### src/rtl/tick_sequencer_pkg.sv
// Shared constants for tick_sequencer: state encodings and parameter defaults.
package tick_sequencer_pkg;

  localparam logic [1:0] ST_IDLE  = 2'b00;
  localparam logic [1:0] ST_RUN   = 2'b01;
  localparam logic [1:0] ST_PAUSE = 2'b10;

  localparam int unsigned TS_WIDTH_DEF    = 4;
  localparam int unsigned TS_PRESCALE_DEF = 100000000;

endpackage

### src/rtl/tick_sequencer_mod_counter.sv
// Modulo-N counter: counts 0..mod_q-1 on step, flags the wrap position combinationally.
module mod_counter #(
  parameter int WIDTH = 4
) (
  input  logic             CLK,
  input  logic             RESET,
  input  logic             step,
  input  logic             clear,
  input  logic [WIDTH-1:0] mod_q,
  output logic [WIDTH-1:0] count,
  output logic             wrap
);

  logic [WIDTH-1:0] r_count;

  // mod_q >= 1 whenever step is asserted, so count+1 never carries out.
  assign wrap  = (r_count == (mod_q - 1'b1));
  assign count = r_count;

  always_ff @(posedge CLK or posedge RESET) begin
    if (RESET) begin
      r_count <= '0;
    end else if (clear) begin
      r_count <= '0;
    end else if (step) begin
      r_count <= wrap ? '0 : r_count + 1'b1;
    end
  end

endmodule

### src/rtl/tick_sequencer.sv
// Start/stop/hold sequencer driving a modulo counter with a one-cycle wrap tick.
// Optional per-step prescaler enabled by defining TICK_SEQ_PRESCALE_EN.
module tick_sequencer #(
  parameter int WIDTH    = tick_sequencer_pkg::TS_WIDTH_DEF,
  parameter int PRESCALE = tick_sequencer_pkg::TS_PRESCALE_DEF
) (
  input  logic             CLK,
  input  logic             RESET,
  input  logic             start,
  input  logic             stop,
  input  logic             hold,
  input  logic [WIDTH-1:0] modulus,
  output logic [WIDTH-1:0] count,
  output logic             tick,
  output logic             busy,
  output logic             err
);
  import tick_sequencer_pkg::*;

  logic [1:0]       r_state;
  logic [1:0]       w_state_nxt;
  logic [WIDTH-1:0] r_mod_q;
  logic             r_tick;
  logic             r_err;
  logic             w_start_req;
  logic             w_mod_ok;
  logic             w_step;
  logic             w_clear;
  logic             w_wrap;
  logic             w_pre_done;

`ifdef TICK_SEQ_PRESCALE_EN
  localparam int PW = (PRESCALE > 1) ? $clog2(PRESCALE) : 1;
  logic [PW-1:0] r_pre;

  assign w_pre_done = (r_pre == PW'(PRESCALE - 1));

  // Cleared in IDLE (covers RUN entry) and on stop; holds its value while paused.
  always_ff @(posedge CLK or posedge RESET) begin
    if (RESET) begin
      r_pre <= '0;
    end else if (r_state == ST_IDLE || stop) begin
      r_pre <= '0;
    end else if (r_state == ST_RUN && !hold) begin
      r_pre <= w_pre_done ? '0 : r_pre + 1'b1;
    end
  end
`else
  assign w_pre_done = 1'b1;
`endif

  assign w_start_req = (r_state == ST_IDLE) && start && !stop;
  assign w_mod_ok    = (modulus != '0);
  assign w_step      = (r_state == ST_RUN) && !stop && !hold && w_pre_done;
  assign w_clear     = (r_state == ST_IDLE) || stop;

  always_comb begin
    w_state_nxt = r_state;
    case (r_state)
      ST_IDLE:  if (w_start_req && w_mod_ok) w_state_nxt = ST_RUN;
      ST_RUN: begin
        if (stop)      w_state_nxt = ST_IDLE;
        else if (hold) w_state_nxt = ST_PAUSE;
      end
      ST_PAUSE: begin
        if (stop)       w_state_nxt = ST_IDLE;
        else if (!hold) w_state_nxt = ST_RUN;
      end
      default:  w_state_nxt = ST_IDLE;
    endcase
  end

  always_ff @(posedge CLK or posedge RESET) begin
    if (RESET) begin
      r_state <= ST_IDLE;
      r_mod_q <= '0;
      r_tick  <= 1'b0;
      r_err   <= 1'b0;
    end else begin
      r_state <= w_state_nxt;
      r_tick  <= w_step && w_wrap;
      if (w_start_req) begin
        r_err <= !w_mod_ok;
        if (w_mod_ok) r_mod_q <= modulus;
      end
    end
  end

  mod_counter #(
    .WIDTH (WIDTH)
  ) u_mod_counter (
    .CLK   (CLK),
    .RESET (RESET),
    .step  (w_step),
    .clear (w_clear),
    .mod_q (r_mod_q),
    .count (count),
    .wrap  (w_wrap)
  );

  assign tick = r_tick;
  assign busy = (r_state == ST_RUN) || (r_state == ST_PAUSE);
  assign err  = r_err;

endmodule

### config.mk
export PLATFORM = asap7
export DESIGN_NAME = tick_sequencer
export DESIGN_NICKNAME = d
export VERILOG_FILES = /design/src/rtl/tick_sequencer_pkg.sv /design/src/rtl/tick_sequencer_mod_counter.sv /design/src/rtl/tick_sequencer.sv
export SDC_FILE = /design/constraint.sdc
export NUM_CORES = 1
export LEC_CHECK = 0
export ABC_AREA = 1
export BUFFER_PORTS_ARGS = -buffer_cell BUFx4_ASAP7_75t_R
export CAP_MARGIN = 30
export CORE_MARGIN = 1.2
export CORE_UTILIZATION = 45
export CORNER = WC
export DETAILED_ROUTE_END_ITERATION = 12
export HOLD_SLACK_MARGIN = 5.0
export PLACE_DENSITY = 0.7
export SETUP_SLACK_MARGIN = 40.0
export SYNTH_ARGS = -nofsm -noshare
export SYNTH_HDL_FRONTEND = slang
export SYNTH_SLANG_ARGS = --single-unit
### constraint.sdc
# times in ps, capacitances in fF
create_clock -name CLK -period 360 [get_ports CLK]
set_clock_uncertainty 5 [all_clocks]
set_input_delay 54 -clock CLK [delete_from_list [all_inputs] [get_ports CLK]]
set_output_delay 54 -clock CLK [all_outputs]
set_load 5 [all_outputs]
### asap7_excerpts/config.mk
# From asap7/config.mk (excerpt)
# A value set with ?= is a default, which the design's own settings replace.
export DONT_USE_CELLS          = *x1p*_ASAP7* *xp*_ASAP7*
export DONT_USE_CELLS          += SDF* ICG*
export IO_PLACER_H             ?= M4
export IO_PLACER_V             ?= M5
export PLACE_DENSITY ?= 0.60
export MIN_ROUTING_LAYER       ?= M2
export MIN_CLK_ROUTING_LAYER   ?= M4
export MAX_ROUTING_LAYER       ?= M7
### asap7_excerpts/tech.lef
# From asap7/lef/asap7_tech_1x_201209.lef (excerpt)
LAYER M2
  TYPE ROUTING ;
  DIRECTION HORIZONTAL ;
  WIDTH 0.018 ;
  PITCH 0.045 0.036 ;
END M2
LAYER M3
  TYPE ROUTING ;
  DIRECTION VERTICAL ;
  PITCH 0.036 ;
  WIDTH 0.018 ;
END M3
LAYER M4
  TYPE ROUTING ;
  DIRECTION HORIZONTAL ;
  PITCH 0.048 ;
  WIDTH 0.024 ;
END M4
LAYER M5
  TYPE ROUTING ;
  DIRECTION VERTICAL ;
  PITCH 0.048 ;
  WIDTH 0.024 ;
END M5
LAYER M6
  TYPE ROUTING ;
  DIRECTION HORIZONTAL ;
  PITCH 0.064 ;
  WIDTH 0.032 ;
END M6
LAYER M7
  TYPE ROUTING ;
  DIRECTION VERTICAL ;
  PITCH 0.064 ;
  WIDTH 0.032 ;
  TYPE ROUTING ;
  DIRECTION VERTICAL ;
END M7
# From asap7/lef/asap7sc7p5t_28_R_1x_220121a.lef (excerpt)
SITE asap7sc7p5t
  CLASS CORE ;
  SIZE 0.054 BY 0.270 ;
END asap7sc7p5t
### asap7_excerpts/setRC.tcl
# From asap7/setRC.tcl (excerpt)
# kohm/um and fF/um, for estimates until the routed wires are extracted.
set_layer_rc -layer M2 -resistance 4.62311E-02 -capacitance 1.84542E-01
set_layer_rc -layer M3 -resistance 3.63251E-02 -capacitance 1.53955E-01
set_layer_rc -layer M4 -resistance 2.03083E-02 -capacitance 1.89434E-01
set_layer_rc -layer M5 -resistance 1.93005E-02 -capacitance 1.71593E-01
set_layer_rc -layer M6 -resistance 1.18619E-02 -capacitance 1.76146E-01
set_layer_rc -layer M7 -resistance 1.25311E-02 -capacitance 1.47030E-01
set_wire_rc -signal -resistance 3.23151E-02 -capacitance 1.73323E-01
set_wire_rc -clock -resistance 5.13971E-02 -capacitance 1.44549E-01
### asap7_excerpts/cells.lib
/* Parts of the Liberty data used for synthesis and timing (excerpt, values as in the source). It
   holds, for a selection of cell families, the type with the most total area after synthesis (run
   1). It also covers part of the worst setup path after layout (run 1). Delay tables are given for
   some arcs of that path, cut to the rows and columns near its slews and loads. Where several
   tables fit an arc's edges, the slowest sets its delay; tables that set no delay on this path are
   left out. Units and nominal conditions, the same in each file, are given once. Everything else is
   left out. */
/* asap7/lib/NLDM/asap7sc7p5t_INVBUF_RVT_SS_nldm_220122.lib.gz */
library (asap7sc7p5t_INVBUF_RVT_SS_nldm_211120) {
  delay_model : table_lookup;
  capacitive_load_unit (1,ff);
  leakage_power_unit : "1pW";
  time_unit : "1ps";
  voltage_unit : "1V";
  nom_temperature : 100;
  nom_voltage : 0.63;
  operating_conditions (PVT_0P63V_100C) {
    process : 1;
    temperature : 100;
    voltage : 0.63;
  }
  lu_table_template (delay_template_7x7_x1) {
    variable_1 : input_net_transition;
    variable_2 : total_output_net_capacitance;
  }
  cell (BUFx3_ASAP7_75t_R) {
    area : 0.08748;
    pin (Y) {
      direction : output;
      function : "A";
      timing () {
        related_pin : "A";
        timing_sense : positive_unate;
        timing_type : combinational;
        cell_fall (delay_template_7x7_x1) {
          index_1 ("20, 40, 80");
          index_2 ("1.44, 2.88, 5.76");
          values ( \
            "30.0864, 33.4763, 39.1304", \
            "37.0392, 40.4033, 46.0787", \
            "47.6339, 51.3206, 57.2445" \
          );
        }
      }
    }
    pin (A) {
      direction : input;
      capacitance : 0.587707;
    }
  }
}
/* asap7/lib/NLDM/asap7sc7p5t_OA_RVT_SS_nldm_211120.lib.gz */
library (asap7sc7p5t_OA_RVT_SS_nldm_211120) {
  cell (OAI21x1_ASAP7_75t_R) {
    area : 0.11664;
    leakage_power () {
      value : 1909.21;
    }
    pin (Y) {
      direction : output;
      function : "(!A1 * !A2) + (!B)";
    }
    pin (A1) {
      direction : input;
      capacitance : 1.02824;
    }
    pin (A2) {
      direction : input;
      capacitance : 0.874367;
    }
    pin (B) {
      direction : input;
      capacitance : 1.16756;
    }
  }
}
/* asap7/lib/NLDM/asap7sc7p5t_SEQ_RVT_SS_nldm_220123.lib */
library (asap7sc7p5t_SEQ_RVT_SS_nldm_220123) {
  lu_table_template (delay_template_7x7) {
    variable_1 : input_net_transition;
    variable_2 : total_output_net_capacitance;
  }
  cell (DFFASRHQNx1_ASAP7_75t_R) {
    area : 0.37908;
    leakage_power () {
      value : 4004.39;
    }
    pin (QN) {
      direction : output;
      function : "IQN";
      timing () {
        related_pin : "CLK";
        timing_sense : non_unate;
        timing_type : rising_edge;
        cell_fall (delay_template_7x7) {
          index_1 ("10, 20, 40");
          index_2 ("0.72, 1.44, 2.88, 5.76");
          values ( \
            "82.1774, 91.5516, 105.75, 126.286", \
            "85.879, 95.2297, 109.433, 129.978", \
            "92.7843, 102.134, 116.347, 136.878" \
          );
        }
      }
    }
    pin (CLK) {
      direction : input;
      capacitance : 0.433982;
    }
    pin (D) {
      direction : input;
      capacitance : 0.527811;
    }
    pin (RESETN) {
      direction : input;
      capacitance : 0.704025;
    }
    pin (SETN) {
      direction : input;
      capacitance : 1.02641;
    }
    ff (IQN,IQNN) {
      clear : "!SETN";
      clocked_on : "CLK";
      next_state : "!D";
      preset : "!RESETN";
    }
  }
}
/* asap7/lib/NLDM/asap7sc7p5t_SIMPLE_RVT_SS_nldm_211120.lib.gz */
library (asap7sc7p5t_SIMPLE_RVT_SS_nldm_211120) {
  lu_table_template (delay_template_7x7_x1) {
    variable_1 : input_net_transition;
    variable_2 : total_output_net_capacitance;
  }
  cell (AND2x4_ASAP7_75t_R) {
    area : 0.1458;
    pin (Y) {
      direction : output;
      function : "(A * B)";
      timing () {
        related_pin : "A";
        timing_sense : positive_unate;
        timing_type : combinational;
        cell_rise (delay_template_7x7_x1) {
          index_1 ("20, 40, 80, 160");
          index_2 ("2.88, 5.76");
          values ( \
            "31.4045, 37.017", \
            "36.2145, 41.8296", \
            "43.5079, 49.3034", \
            "53.7755, 59.8472" \
          );
        }
      }
    }
    pin (A) {
      direction : input;
      capacitance : 0.952813;
    }
    pin (B) {
      direction : input;
      capacitance : 0.914873;
    }
  }
  cell (NAND2x1_ASAP7_75t_R) {
    area : 0.08748;
    leakage_power () {
      value : 1019.9;
    }
    pin (Y) {
      direction : output;
      function : "(!A) + (!B)";
      timing () {
        related_pin : "A";
        timing_sense : negative_unate;
        timing_type : combinational;
        cell_fall (delay_template_7x7_x1) {
          index_1 ("40, 80, 160");
          index_2 ("0.72, 1.44");
          values ( \
            "18.3263, 22.4295", \
            "23.3257, 28.7459", \
            "28.8695, 36.6375" \
          );
        }
      }
    }
    pin (A) {
      direction : input;
      capacitance : 0.924899;
    }
    pin (B) {
      direction : input;
      capacitance : 0.924444;
    }
  }
  cell (NAND3x2_ASAP7_75t_R) {
    area : 0.2916;
    pin (Y) {
      direction : output;
      function : "(!A) + (!B) + (!C)";
      timing () {
        related_pin : "B";
        timing_sense : negative_unate;
        timing_type : combinational;
        cell_rise (delay_template_7x7_x1) {
          index_1 ("10, 20, 40");
          index_2 ("1.44, 2.88");
          values ( \
            "19.8381, 24.7408", \
            "23.1316, 28.1018", \
            "30.3091, 35.4245" \
          );
        }
      }
    }
    pin (A) {
      direction : input;
      capacitance : 2.46724;
    }
    pin (B) {
      direction : input;
      capacitance : 2.40927;
    }
    pin (C) {
      direction : input;
      capacitance : 2.20627;
    }
  }
  cell (NOR2x2_ASAP7_75t_R) {
    area : 0.1458;
    pin (Y) {
      direction : output;
      function : "(!A * !B)";
      timing () {
        related_pin : "A";
        timing_sense : negative_unate;
        timing_type : combinational;
        cell_rise (delay_template_7x7_x1) {
          index_1 ("10, 20, 40");
          index_2 ("1.44, 2.88, 5.76");
          values ( \
            "15.4182, 20.1236, 29.3845", \
            "18.1916, 22.9273, 32.2233", \
            "21.93, 27.5243, 37.4009" \
          );
        }
      }
    }
    pin (A) {
      direction : input;
      capacitance : 1.81013;
    }
    pin (B) {
      direction : input;
      capacitance : 1.92722;
    }
  }
  cell (XOR2x1_ASAP7_75t_R) {
    area : 0.17496;
    pin (Y) {
      direction : output;
      function : "(A * !B) + (!A * B)";
      timing () {
        related_pin : "A";
        timing_sense : positive_unate;
        timing_type : combinational;
        when : "!B";
        cell_fall (delay_template_7x7_x1) {
          index_1 ("20, 40");
          index_2 ("1.44, 2.88");
          values ( \
            "41.5328, 46.6319", \
            "46.3489, 51.4362" \
          );
        }
      }
    }
    pin (A) {
      direction : input;
      capacitance : 1.40758;
    }
    pin (B) {
      direction : input;
      capacitance : 1.41527;
    }
  }
}
[The excerpt's cells in the synthesized netlist (run 1)]
Cells by type
  DFFASRHQNx1: count 12, area of all instances 4.549 µm²
  NAND2x1: count 18, area of all instances 1.575 µm²
  OAI21x1: count 10, area of all instances 1.166 µm²
  XOR2x1: count 3, area of all instances 0.525 µm²
  AND2x4: count 3, area of all instances 0.437 µm²
  NOR2x2: count 2, area of all instances 0.292 µm²
  types not in the excerpt (19): count 44, area of all instances 4.403 µm²
  all cells: count 92, area of all instances 12.947 µm²

[Worst setup path after layout (run 1), arc by arc]
Loads are pin plus wire capacitance. Wire resistance can move a delay away from a plain table lookup.
Start of the path
  kind: register to register
  launch clock arrival: 60.7 ps
Arc by arc
  DFFASRHQNx1: arc CLK->QN, edges rise->fall, wire delay to the input 0.0 ps, input transition 34.8 ps, fanout 3, load capacitance 1.96 fF, arc delay 105.4 ps, output arrival 166.1 ps
  BUFx3: arc A->Y, edges fall->fall, wire delay to the input 0.1 ps, input transition 51.2 ps, fanout 1, load capacitance 2.50 fF, arc delay 42.4 ps, output arrival 208.7 ps
  NAND3x2: arc B->Y, edges fall->rise, wire delay to the input 0.2 ps, input transition 17.2 ps, fanout 2, load capacitance 2.48 fF, arc delay 25.8 ps, output arrival 234.7 ps
  NAND2x1: arc A->Y, edges rise->fall, wire delay to the input 0.2 ps, input transition 49.0 ps, fanout 1, load capacitance 1.42 fF, arc delay 23.7 ps, output arrival 258.6 ps
  XOR2x1: arc A->Y, edges fall->fall, wire delay to the input 0.1 ps, input transition 22.8 ps, fanout 1, load capacitance 1.85 fF, arc delay 43.6 ps, output arrival 302.2 ps
  NOR2x2: arc A->Y, edges fall->rise, wire delay to the input 0.1 ps, input transition 28.5 ps, fanout 5, load capacitance 4.86 fF, arc delay 31.3 ps, output arrival 333.7 ps
  AND2x4: arc A->Y, edges rise->rise, wire delay to the input 0.4 ps, input transition 43.4 ps, fanout 1, load capacitance 0.57 fF, arc delay 32.3 ps, output arrival 366.4 ps
End of the path
  arrival: 366.4 ps
  required time: 386.5 ps
  setup slack: 20.1 ps

==> results of run 1 <==
-- worst register-to-register path, delay by kind of cell, from the launching register on --
| kind | cells | stage delay (ps) |
|---|---|---|
| buf+inv | 1 | 43 |
| xor+xnor | 1 | 44 |
| simple gates | 4 | 114 |
| flops | 1 | 105 |
-- layer usage --
layer	up-vias	global-route usage, %	share of wire (%)
M1	352	-	-
M2	436	7.900	33
M3	24	10.40	56
M4	13	2.500	6.8
M5	0	1.781	3.6
M6	0	0	0
M7	-	0	0
-- Yosys cell counts (all sizes together) --
| cell | count | area share (%) |
|---|---|---|
| AND2 | 5 | 4.7 |
| AND3 | 3 | 3.0 |
| AND4 | 1 | 0.79 |
| AO21 | 1 | 0.68 |
| AO31 | 2 | 3.6 |
| AOI21 | 2 | 1.8 |
| BUF | 3 | 3.4 |
| DFFASRHQN | 12 | 35 |
| INV | 17 | 7.1 |
| NAND2 | 19 | 13 |
| NAND3 | 1 | 1.2 |
| NOR2 | 7 | 5.6 |
| OAI21 | 10 | 9.0 |
| TIEHI | 1 | 0.34 |
| XOR2 | 8 | 10 |
-- sequential cells by signal, indices dropped and copies added, names as in the netlist --
signal	count
tick	1
u_mod_counter.count	4
r_mod_q	4
r_state	2
err	1
-- layout make-up --
class,instances,area (um^2)
clock buffers,4,0.3937
fillers,143,9.025
inverters,17,1.021
multi-input cells,59,7.290
flip-flops and latches,12,4.549
well taps,38,1.108
tie cells,12,0.5249
repair buffers,34,3.237
-- timing repair --
item | 4_1_cts | 5_1_grt
endpoints found under the setup margin | 14 | 15
gates resized for setup | 12 | 8
setup buffers | 10 | 3
pin swaps | 6 | 2
hold buffers | 0 | 0
-- stage by stage --
stage	setup slack, ps	power, mW	area, um^2	std cells
after floorplan	14.73	0.1385	13.43	103
after global placement	16.13	0.1527	16.08	159
after detailed placement	8.623	0.1541	16.08	159
after CTS	19.47	0.1935	17.67	173
after global routing	10.59	0.2076	18.12	176
final	20.07	0.1989	18.12	176
-- power groups by stage --
stage	Clock [mW]	Combinational, mW	Sequential, mW
floorplan	0	0.0886	0.0499
global placement	0	0.100	0.0523
detailed placement	0	0.101	0.0527
CTS	0.0240	0.118	0.0511
global route	0.0255	0.130	0.0523
finish	0.0240	0.124	0.0511
-- worst paths after layout --
path                                              from  cells past startpoint                                  to  slack (ps)
worst max-delay path            r_mod_q[1]$_DFFE_PP0P_                      6                      tick$_DFF_PP0_          20
worst min-delay path                        modulus[3]                      3              r_mod_q[3]$_DFFE_PP0P_          24
worst max register to register  r_mod_q[1]$_DFFE_PP0P_                      6                      tick$_DFF_PP0_          20
worst min register to register  r_mod_q[3]$_DFFE_PP0P_                      1              r_mod_q[3]$_DFFE_PP0P_          80
max in group asynchronous                        RESET                      2  u_mod_counter.count[1]$_DFFE_PP0P_         279
min in group asynchronous                        RESET                      2                     err$_DFFE_PP0P_          33
-- kinds of logic after synthesis --
family	count (synthesis)	synth area share, %
buf+inv	20	10.47
compound gates	15	15.09
flops	12	35.14
xor+xnor	8	10.25
simple gates	36	28.72
other cells	1	0.3378
-- layout by cell type (no fill, tap or decap) --
cell and instances:
NAND3x2 1, BUFx8 1, BUFx4f 1, NOR2x1 5, INVx3 2, BUFx4 11, AND4x1 1, XOR2x2 5
INVx1 10, AO31x2 2, AO21x1 1, NAND2x1 17, BUFx6f 4, XOR2x1 3, INVx4 3, TIEHIx1 12
AND2x2 2, NOR2x2 2, OAI21x1 10, AND3x4 2, INVx6 1, AOI21x1 2, NAND2x2 2, BUFx3 7
BUFx2 14, DFFASRHQNx1 12, AND3x1 1, INVx2 1, AND2x4 3
==> summary.txt, run 1 <==
Clock Pin Slew Worst Setup and Hold Paths: 35 ps
Area delta synth->final: 39.98%
Amount of wire on M3 after detailed routing: 108 um
Status: completed
Setup TNS: 0 ps
Half-perimeter wire length of the detailed placement result: 157.1 um
I/O pin total: 16
Maximum clock frequency: 2942 MHz
Startpoint-to-endpoint class of the critical path: reg2reg
Mapped cell area: 12.95 um^2
Count of mapped cells out of synthesis: 92
Share of cells above drive strength 1: 46.38%
Total via count in the routed design: 825
Final hold vios: 0
Switching portion of total power: 41.09%
Detail-routed net length per standard cell: 1.091 um
Sequential fraction of the synthesis area: 35.14%
M4 layer wire length in the routed design: 13 um
Vias in the first global route: 880
Chip Height: 7.763 um
Final estimated routing congestion in global placement: 0.4489
Library cell used as clock root buffer: BUFx2
Biggest fanout along the worst timing path: 5
Nature of the critical path endpoint: register
Slew Limit Headroom: 50.11%
Remaining routing DRC violations: 0
Final Net Count: 148
CP startpoint kind: register
Detailed Route WL: 192 um
Clock Path Buffers: 2
Type of the tightest min-delay check: in2reg
Power density over the cells: 10,970 nW/um^2
Vias per cell: 4.688
Unique masters post-synth: 25
First-pass GRT wire length: 349 um
Min Tclk post-route: 339.9 ps
Total count of max-transition violations in the final report: 0
Count of TritonRoute iterations in the first routing pass: 2
Data arrival time at the worst-slack endpoint: 366 ps
Length of routed wiring on M2: 63 um
CTS sink count: 12
CP max-delay cell: DFFASRHQNx1
Critical path, cell by cell: BUFx3, NAND3x2, NAND2x1, XOR2x1, NOR2x2, AND2x4
Maximum resistive drop on vdd: 0.005890 V
Delay of the slowest critical-path stage: 105 ps
Setup Viol. Count Final: 0
Total inserted antenna cells: 0
Clk Latency, worst-skew pair: 61 ps
Yosys synthesis warning count: 1
Proportion of power drawn by the clock network: 12.1%
Slew at the pin closest to its max-slew limit: 159.7 ps
Maximum number of pins on one net before global-route repair: 13
Worst endpoint required time: 387 ps
Share of the clock period used by the worst path: 94.43%
Maxcap violations: 0
TritonCTS Buffers: 3
Floorplan die width: 7.763 um
Aggregate global-route resource usage: 4.650%
Initial Utilization: 47.69%
Cell family with most CP delay: simple AND/OR/NAND/NOR gates
Standard-cell row count: 19
TritonCTS clock tree: done
Internal Power: 0.1169 mW
Number of register bits inferred by synthesis: 12
Combined buffer and inverter count along the critical path: 1
Die area: 60.26 um^2
Static Leak: 221.1 nW
Fraction of power consumed by combinational cells: 62.2%
Number of buffer cells added on primary ports: 15
Count of antenna-violating nets left after detailed routing: 0
Core Box Area: 27.15 um^2
Sequential group share of total power: 25.7%
Worst hold slack: 23.99 ps
H-tree Lvls: 1
Unrepaired setup endpoints after global routing: yes
Aggregate global routing overflow: 0
Syn Area/Cell: 0.1407 um^2
Initial DRC Count: 9
Switching Power: 0.08172 mW
Final core area utilization: 66.76%
Power figures use the tool's default switching activity.
==> run 2, diff against run 1 <==
--- a/config.mk
+++ b/config.mk
@@ -5,7 +5,6 @@
 export SDC_FILE = /design/constraint.sdc
 export NUM_CORES = 1
 export LEC_CHECK = 0
-export ABC_AREA = 1
 export BUFFER_PORTS_ARGS = -buffer_cell BUFx4_ASAP7_75t_R
 export CAP_MARGIN = 30
 export CORE_MARGIN = 1.2
@@ -13,7 +12,7 @@
 export CORNER = WC
 export DETAILED_ROUTE_END_ITERATION = 12
 export HOLD_SLACK_MARGIN = 5.0
-export PLACE_DENSITY = 0.7
+export PLACE_DENSITY = 0.71
 export SETUP_SLACK_MARGIN = 40.0
 export SYNTH_ARGS = -nofsm -noshare
 export SYNTH_HDL_FRONTEND = slang
==> run 2 against run 1 <==
Compared with the run above:
- non-clock buffer count decreased by 3
- worst hold slack better by 1.4 ps
- combinational power decreased by 64%
- synthesized cell count fell by 17%
- via count down 3.6%
- routed wire length is 3.1% lower
- maximum frequency is 1.8% lower
- sequential share of layout area increased by 4.5 points
- final area decreased by 15%
- cell count down 13%
- flip-flop and latch count unchanged
- global-route usage increased by 0.16 points
- largest cell class unchanged
- largest power group unchanged
- highest routed layer unchanged
==> summary.txt, run 2 <==
Worst slack, placed: 16.51 ps
Chip Height: 7.283 um
Maximum clock frequency: 2889 MHz
Worst endpoint required time: 389 ps
Prevailing post-synth register cell: DFFASRHQNx1
Syn Area/Cell: 0.1412 um^2
CTS sink count: 12
Cell types with the highest counts after synthesis: INVx1 (13), DFFASRHQNx1 (12), OA21x2 (6)
Die area: 53.04 um^2
Power density over the cells: 6050 nW/um^2
Share of cells above drive strength 1: 47.06%
Final Net Count: 130
Static Leak: 181.2 nW
Type of the tightest min-delay check: in2reg
Combined buffer and inverter count along the critical path: 1
Setup Viol. Count Final: 0
Nature of the critical path endpoint: register
M4 layer wire length in the routed design: 21 um
Number of buffer cells added on primary ports: 15
Slew Limit Headroom: 49.09%
Detailed Route WL: 186 um
Yosys synthesis warning count: 1
Number of register bits inferred by synthesis: 12
Maximum resistive drop on vdd: 0.002287 V
Cell type with the largest total area after synthesis: DFFASRHQNx1
Remaining routing DRC violations: 0
Vias in the first global route: 745
H-tree Lvls: 1
Count of placed standard cells in the final layout, fillers left out: 153
Clock Path Buffers: 2
Amount of wire on M3 after detailed routing: 87 um
Library cell used as clock root buffer: BUFx2
Count of mapped cells out of synthesis: 76
Share of the clock period used by the worst path: 96.16%
Status: completed
Critical path, cell by cell: BUFx3, XNOR2x1, AND3x1, AO21x2, AO221x1, OAI21x1
First-pass GRT wire length: 315 um
Cell family with most CP delay: compound AO/OA/AOI/OAI gates
TritonCTS clock tree: done
Total instance count after detailed placement: 139
Floorplan die width: 7.283 um
Delay of the slowest critical-path stage: 99 ps
Highest-count cells in the layout ignoring fill and taps: DFFASRHQNx1 (12), TIEHIx1 (12), BUFx2 (11), BUFx4 (11), INVx1 (9)
CP max-delay cell: DFFASRHQNx1
Total count of max-transition violations in the final report: 0
Area delta synth->final: 43.07%
Initial DRC Count: 12
Filler cell count in the final layout: 128
Vias per cell: 5.196
I/O pin total: 16
Startpoint-to-endpoint class of the critical path: reg2reg
Detail-routed net length per standard cell: 1.216 um
CP startpoint kind: register
Core Box Area: 22.06 um^2
Total inserted antenna cells: 0
Post-Layout Inst Area: 15.35 um^2
Length of routed wiring on M2: 71 um
Final estimated routing congestion in global placement: 0.4786
Maxcap violations: 0
TritonCTS Buffers: 3
Placed instance area: 13.85 um^2
Half-perimeter wire length of the detailed placement result: 149 um
Min Tclk post-route: 346.2 ps
Total via count in the routed design: 795
Largest cells by area after synthesis: DFFASRHQNx1 (42%), OA21x2 (5.7%), INVx1 (5.3%)
Setup TNS: 0 ps
Standard-cell row count: 17
Async set-reset flop share out of synthesis: 100.0%
Count of TritonRoute iterations in the first routing pass: 4
Biggest fanout along the worst timing path: 5
Mapped cell area: 10.73 um^2
Final hold vios: 0
Data arrival time at the worst-slack endpoint: 375 ps
Count of antenna-violating nets left after detailed routing: 0
Clock Pin Slew Worst Setup and Hold Paths: 33 ps
Initial Utilization: 48.64%
Slew at the pin closest to its max-slew limit: 162.9 ps
Final WS setup: 13.82 ps
Sequential fraction of the synthesis area: 42.39%
Clk Latency, worst-skew pair: 59 ps
Aggregate global routing overflow: 0
Maximum number of pins on one net before global-route repair: 13
Aggregate global-route resource usage: 4.810%
Unrepaired setup endpoints after global routing: yes
Most frequent cell after synthesis: INVx1
Unique masters post-synth: 26
Share of Yosys cell area claimed by the top area cell type: 42.39%
==> run 2: metal layers <==
| layer | track usage (%) | up-vias | part of all wire (%) |
|---|---|---|---|
| M1 | - | 327 | - |
| M2 | 10.21 | 409 | 38 |
| M3 | 8.776 | 50 | 47 |
| M4 | 2.435 | 9 | 11 |
| M5 | 2.417 | 0 | 2.7 |
| M6 | 0 | 0 | 0 |
| M7 | 0 | - | 0 |
==> run 2: stage by stage <==
| step | power (mW) | hold WS, ps | util (%) |
|---|---|---|---|
| detailed placement | 0.07155 | 94.21 | 62.79 |
| finish | 0.09288 | 25.37 | 69.60 |
| global placement | 0.07122 | 94.22 | 62.79 |
| global route | 0.09669 | 21.78 | 69.60 |
| CTS | 0.09163 | 24.55 | 67.94 |
| floorplan | 0.06467 | 50.67 | - |
==> run 2: kinds of logic after synthesis <==
| logic type | count (synthesis) | share of synthesized area (%) |
|---|---|---|
| compound gates | 19 | 19.97 |
| xor+xnor | 6 | 9.375 |
| buf+inv | 15 | 7.609 |
| flops | 12 | 42.39 |
| other cells | 1 | 0.4076 |
| simple gates | 23 | 20.24 |
==> run 2: layout make-up <==
class / instances / area (um^2) / share of cell area (%)
Sequential cell: 12 / 4.549 / 29.63
Tap cell: 34 / 0.9914 / 6.458
Clock buffer: 3 / 0.2187 / 1.425
Tie cell: 12 / 0.5249 / 3.419
Inverter: 13 / 0.6269 / 4.084
Timing Repair Buffer: 31 / 3.047 / 19.85
Multi-Input combinational cell: 48 / 5.395 / 35.14
==> run 2: worst paths after layout <==
| path | from | to | slack (ps) | cells after the start |
|---|---|---|---|---|
| max | u_mod_counter.count[1]$_DFFE_PP0P_ | u_mod_counter.count[2]$_DFFE_PP0P_ | 14 | 6 |
| min | hold | r_state[1]$_DFFE_PP0P_ | 25 | 2 |
| max reg2reg | u_mod_counter.count[1]$_DFFE_PP0P_ | u_mod_counter.count[2]$_DFFE_PP0P_ | 14 | 6 |
| min reg2reg | err$_DFFE_PP0P_ | err$_DFFE_PP0P_ | 101 | 2 |
| max in group asynchronous | RESET | tick$_DFF_PP0_ | 277 | 2 |
| min in group asynchronous | RESET | err$_DFFE_PP0P_ | 37 | 2 |
==> run 2: repair_timing <==
| action | CTS | global route |
|---|---|---|
| resized for setup | 12 | 7 |
| gates cloned | 0 | 0 |
| endpoints found under the setup margin | 11 | 11 |
| pin swaps | 5 | 5 |
| setup buffers | 8 | 3 |
| hold buffers | 0 | 0 |
==> run 2: report_power, final <==
group / internal (mW) / switching (mW) / total (mW) / leakage, nW
sequential: 0.0281 / 0.00420 / 0.0324 / 25.7
combinational: 0.0243 / 0.0198 / 0.0443 / 153
clock: 0.00669 / 0.00957 / 0.0163 / 2.83
==> run 3, diff against run 2 <==
--- a/config.mk
+++ b/config.mk
@@ -10,9 +10,10 @@
 export CORE_MARGIN = 1.2
 export CORE_UTILIZATION = 45
 export CORNER = WC
+export CTS_CLUSTER_DIAMETER = 8
 export DETAILED_ROUTE_END_ITERATION = 12
 export HOLD_SLACK_MARGIN = 5.0
-export PLACE_DENSITY = 0.71
+export PLACE_DENSITY_LB_ADDON = 0.2
 export SETUP_SLACK_MARGIN = 40.0
 export SYNTH_ARGS = -nofsm -noshare
 export SYNTH_HDL_FRONTEND = slang
==> run 3 against run 2 <==
Compared with the run above:
- non-clock buffer count is 1 higher
- global-route usage is 0.32 points higher
- critical endpoint is now u_mod_counter.count[3]$_DFFE_PP0P_
- maximum frequency is 0.78% lower
- highest routed layer unchanged
- worst setup slack worse by 2.7 ps
- via count is 5.0% higher
==> summary.txt, run 3 (synthesized netlist as in run 2, its figures left out) <==
Highest-count cells in the layout ignoring fill and taps: DFFASRHQNx1 (12), TIEHIx1 (12), BUFx2 (11), BUFx4 (11), INVx1 (10)
Die area: 53.04 um^2
Clk Latency, worst-skew pair: 60 ps
Static Leak: 186.9 nW
Combined buffer and inverter count along the critical path: 1
Worst endpoint required time: 386 ps
Count of TritonRoute iterations in the first routing pass: 3
Total via count in the routed design: 835
Placed instance area: 13.85 um^2
Aggregate global-route resource usage: 5.135%
Min Tclk post-route: 348.9 ps
Half-perimeter wire length of the detailed placement result: 154.3 um
Clock Path Buffers: 2
Power density over the cells: 6363 nW/um^2
Total inserted antenna cells: 0
Delay of the slowest critical-path stage: 101 ps
Count of antenna-violating nets left after detailed routing: 0
Area delta synth->final: 45.11%
Final hold vios: 0
Floorplan die width: 7.283 um
Clock Pin Slew Worst Setup and Hold Paths: 36 ps
Data arrival time at the worst-slack endpoint: 375 ps
Standard-cell row count: 17
Multi-input gate area: 5.395 um^2
CP max-delay cell: DFFASRHQNx1
Startpoint-to-endpoint class of the critical path: reg2reg
Critical path, cell by cell: BUFx3, XNOR2x1, AND3x1, AO21x2, AO221x1, OAI21x1
Filler cell count in the final layout: 142
Maximum number of pins on one net before global-route repair: 13
Vias per cell: 5.387
Slew at the pin closest to its max-slew limit: 157.8 ps
Unrepaired setup endpoints after global routing: yes
Initial Utilization: 48.64%
Maxcap violations: 0
Aggregate global routing overflow: 0
Number of buffer cells added on primary ports: 15
CP startpoint kind: register
I/O pin total: 16
Cell family with most CP delay: compound AO/OA/AOI/OAI gates
Remaining routing DRC violations: 0
Type of the tightest min-delay check: in2reg
Detailed Route WL: 201 um
TritonCTS clock tree: done
Core Box Area: 22.06 um^2
Slew Limit Headroom: 50.68%
TritonCTS Buffers: 3
H-tree Lvls: 1
Sequential cell area: 4.549 um^2
Final estimated routing congestion in global placement: 0.4690
Share of cells above drive strength 1: 47.11%
First-pass GRT wire length: 335 um
Post-Layout Inst Area: 15.57 um^2
Final WS setup: 11.12 ps
Worst slack, placed: 16.20 ps
Maximum resistive drop on vdd: 0.002567 V
Final Net Count: 131
Initial DRC Count: 15
Total count of max-transition violations in the final report: 0
Detail-routed net length per standard cell: 1.297 um
Share of the clock period used by the worst path: 96.91%
Maximum clock frequency: 2866 MHz
Library cell used as clock root buffer: BUFx2
Setup Viol. Count Final: 0
Chip Height: 7.283 um
Biggest fanout along the worst timing path: 5
Vias in the first global route: 812
Status: completed
Nature of the critical path endpoint: register
CTS sink count: 12
## run 3: metal layers
layer  GRT usage [%]  wire [um]
M2             9.701         71
M3             10.75        104
M4             2.029         17
M5             2.667          9
M6                 0          0
M7                 0          0
## run 3: repair_timing
item                       4_1_cts  5_1_grt
setup endpoints to repair       11       10
setup buffers                    7        5
gates resized for setup         14        6
pin swaps                        5        4
cloned                           0        0
hold buffers                     0        0
## run 3: area by class of cell
class / count / area share, %
multi-input cells: 48 / 34.64
inverters: 13 / 4.120
clock buffers: 4 / 2.528
tie cells: 12 / 3.371
repair buffers: 32 / 19.76
flip-flops and latches: 12 / 29.21
well taps: 34 / 6.367
## run 3: power by group
part	total (mW)	switching, mW	leakage [nW]	internal, mW
logic	0.0432	0.0201	155	0.0230
clock network	0.0241	0.0102	6.13	0.0139
registers	0.0317	0.00361	25.7	0.0281
## run 3: worst reg2reg max path, stage by stage, from the launching register on
cell         delay [ps]
DFFASRHQNx1         101
BUFx3                39
XNOR2x1              34
AND3x1               28
AO21x2               45
AO221x1              53
OAI21x1              14
## run 3: path summary, 6_finish.rpt
kind                                                    start  cells after the start                            endpoint  slack, ps
max                        u_mod_counter.count[1]$_DFFE_PP0P_                      6  u_mod_counter.count[3]$_DFFE_PP0P_         11
min                                                      hold                      2              r_state[1]$_DFFE_PP0P_         24
max reg2reg                u_mod_counter.count[1]$_DFFE_PP0P_                      6  u_mod_counter.count[3]$_DFFE_PP0P_         11
min reg2reg                                   err$_DFFE_PP0P_                      2                     err$_DFFE_PP0P_        102
max in group asynchronous                               RESET                      2  u_mod_counter.count[3]$_DFFE_PP0P_        279
min in group asynchronous                               RESET                      2                     err$_DFFE_PP0P_         33
## run 3: stage by stage
step | util (%) | hold slack, ps | instances | total power [mW] | setup TNS, ps
after floorplan | - | 50.67 | 87 | 0.06467 | 0
after global placement | 62.79 | 95.72 | 139 | 0.07113 | 0
after detailed placement | 62.79 | 95.76 | 139 | 0.07177 | 0
after CTS | 68.41 | 22.70 | 150 | 0.09843 | 0
after global routing | 70.59 | 21.22 | 155 | 0.1032 | -4.908
final | 70.59 | 24.25 | 155 | 0.09908 | 0
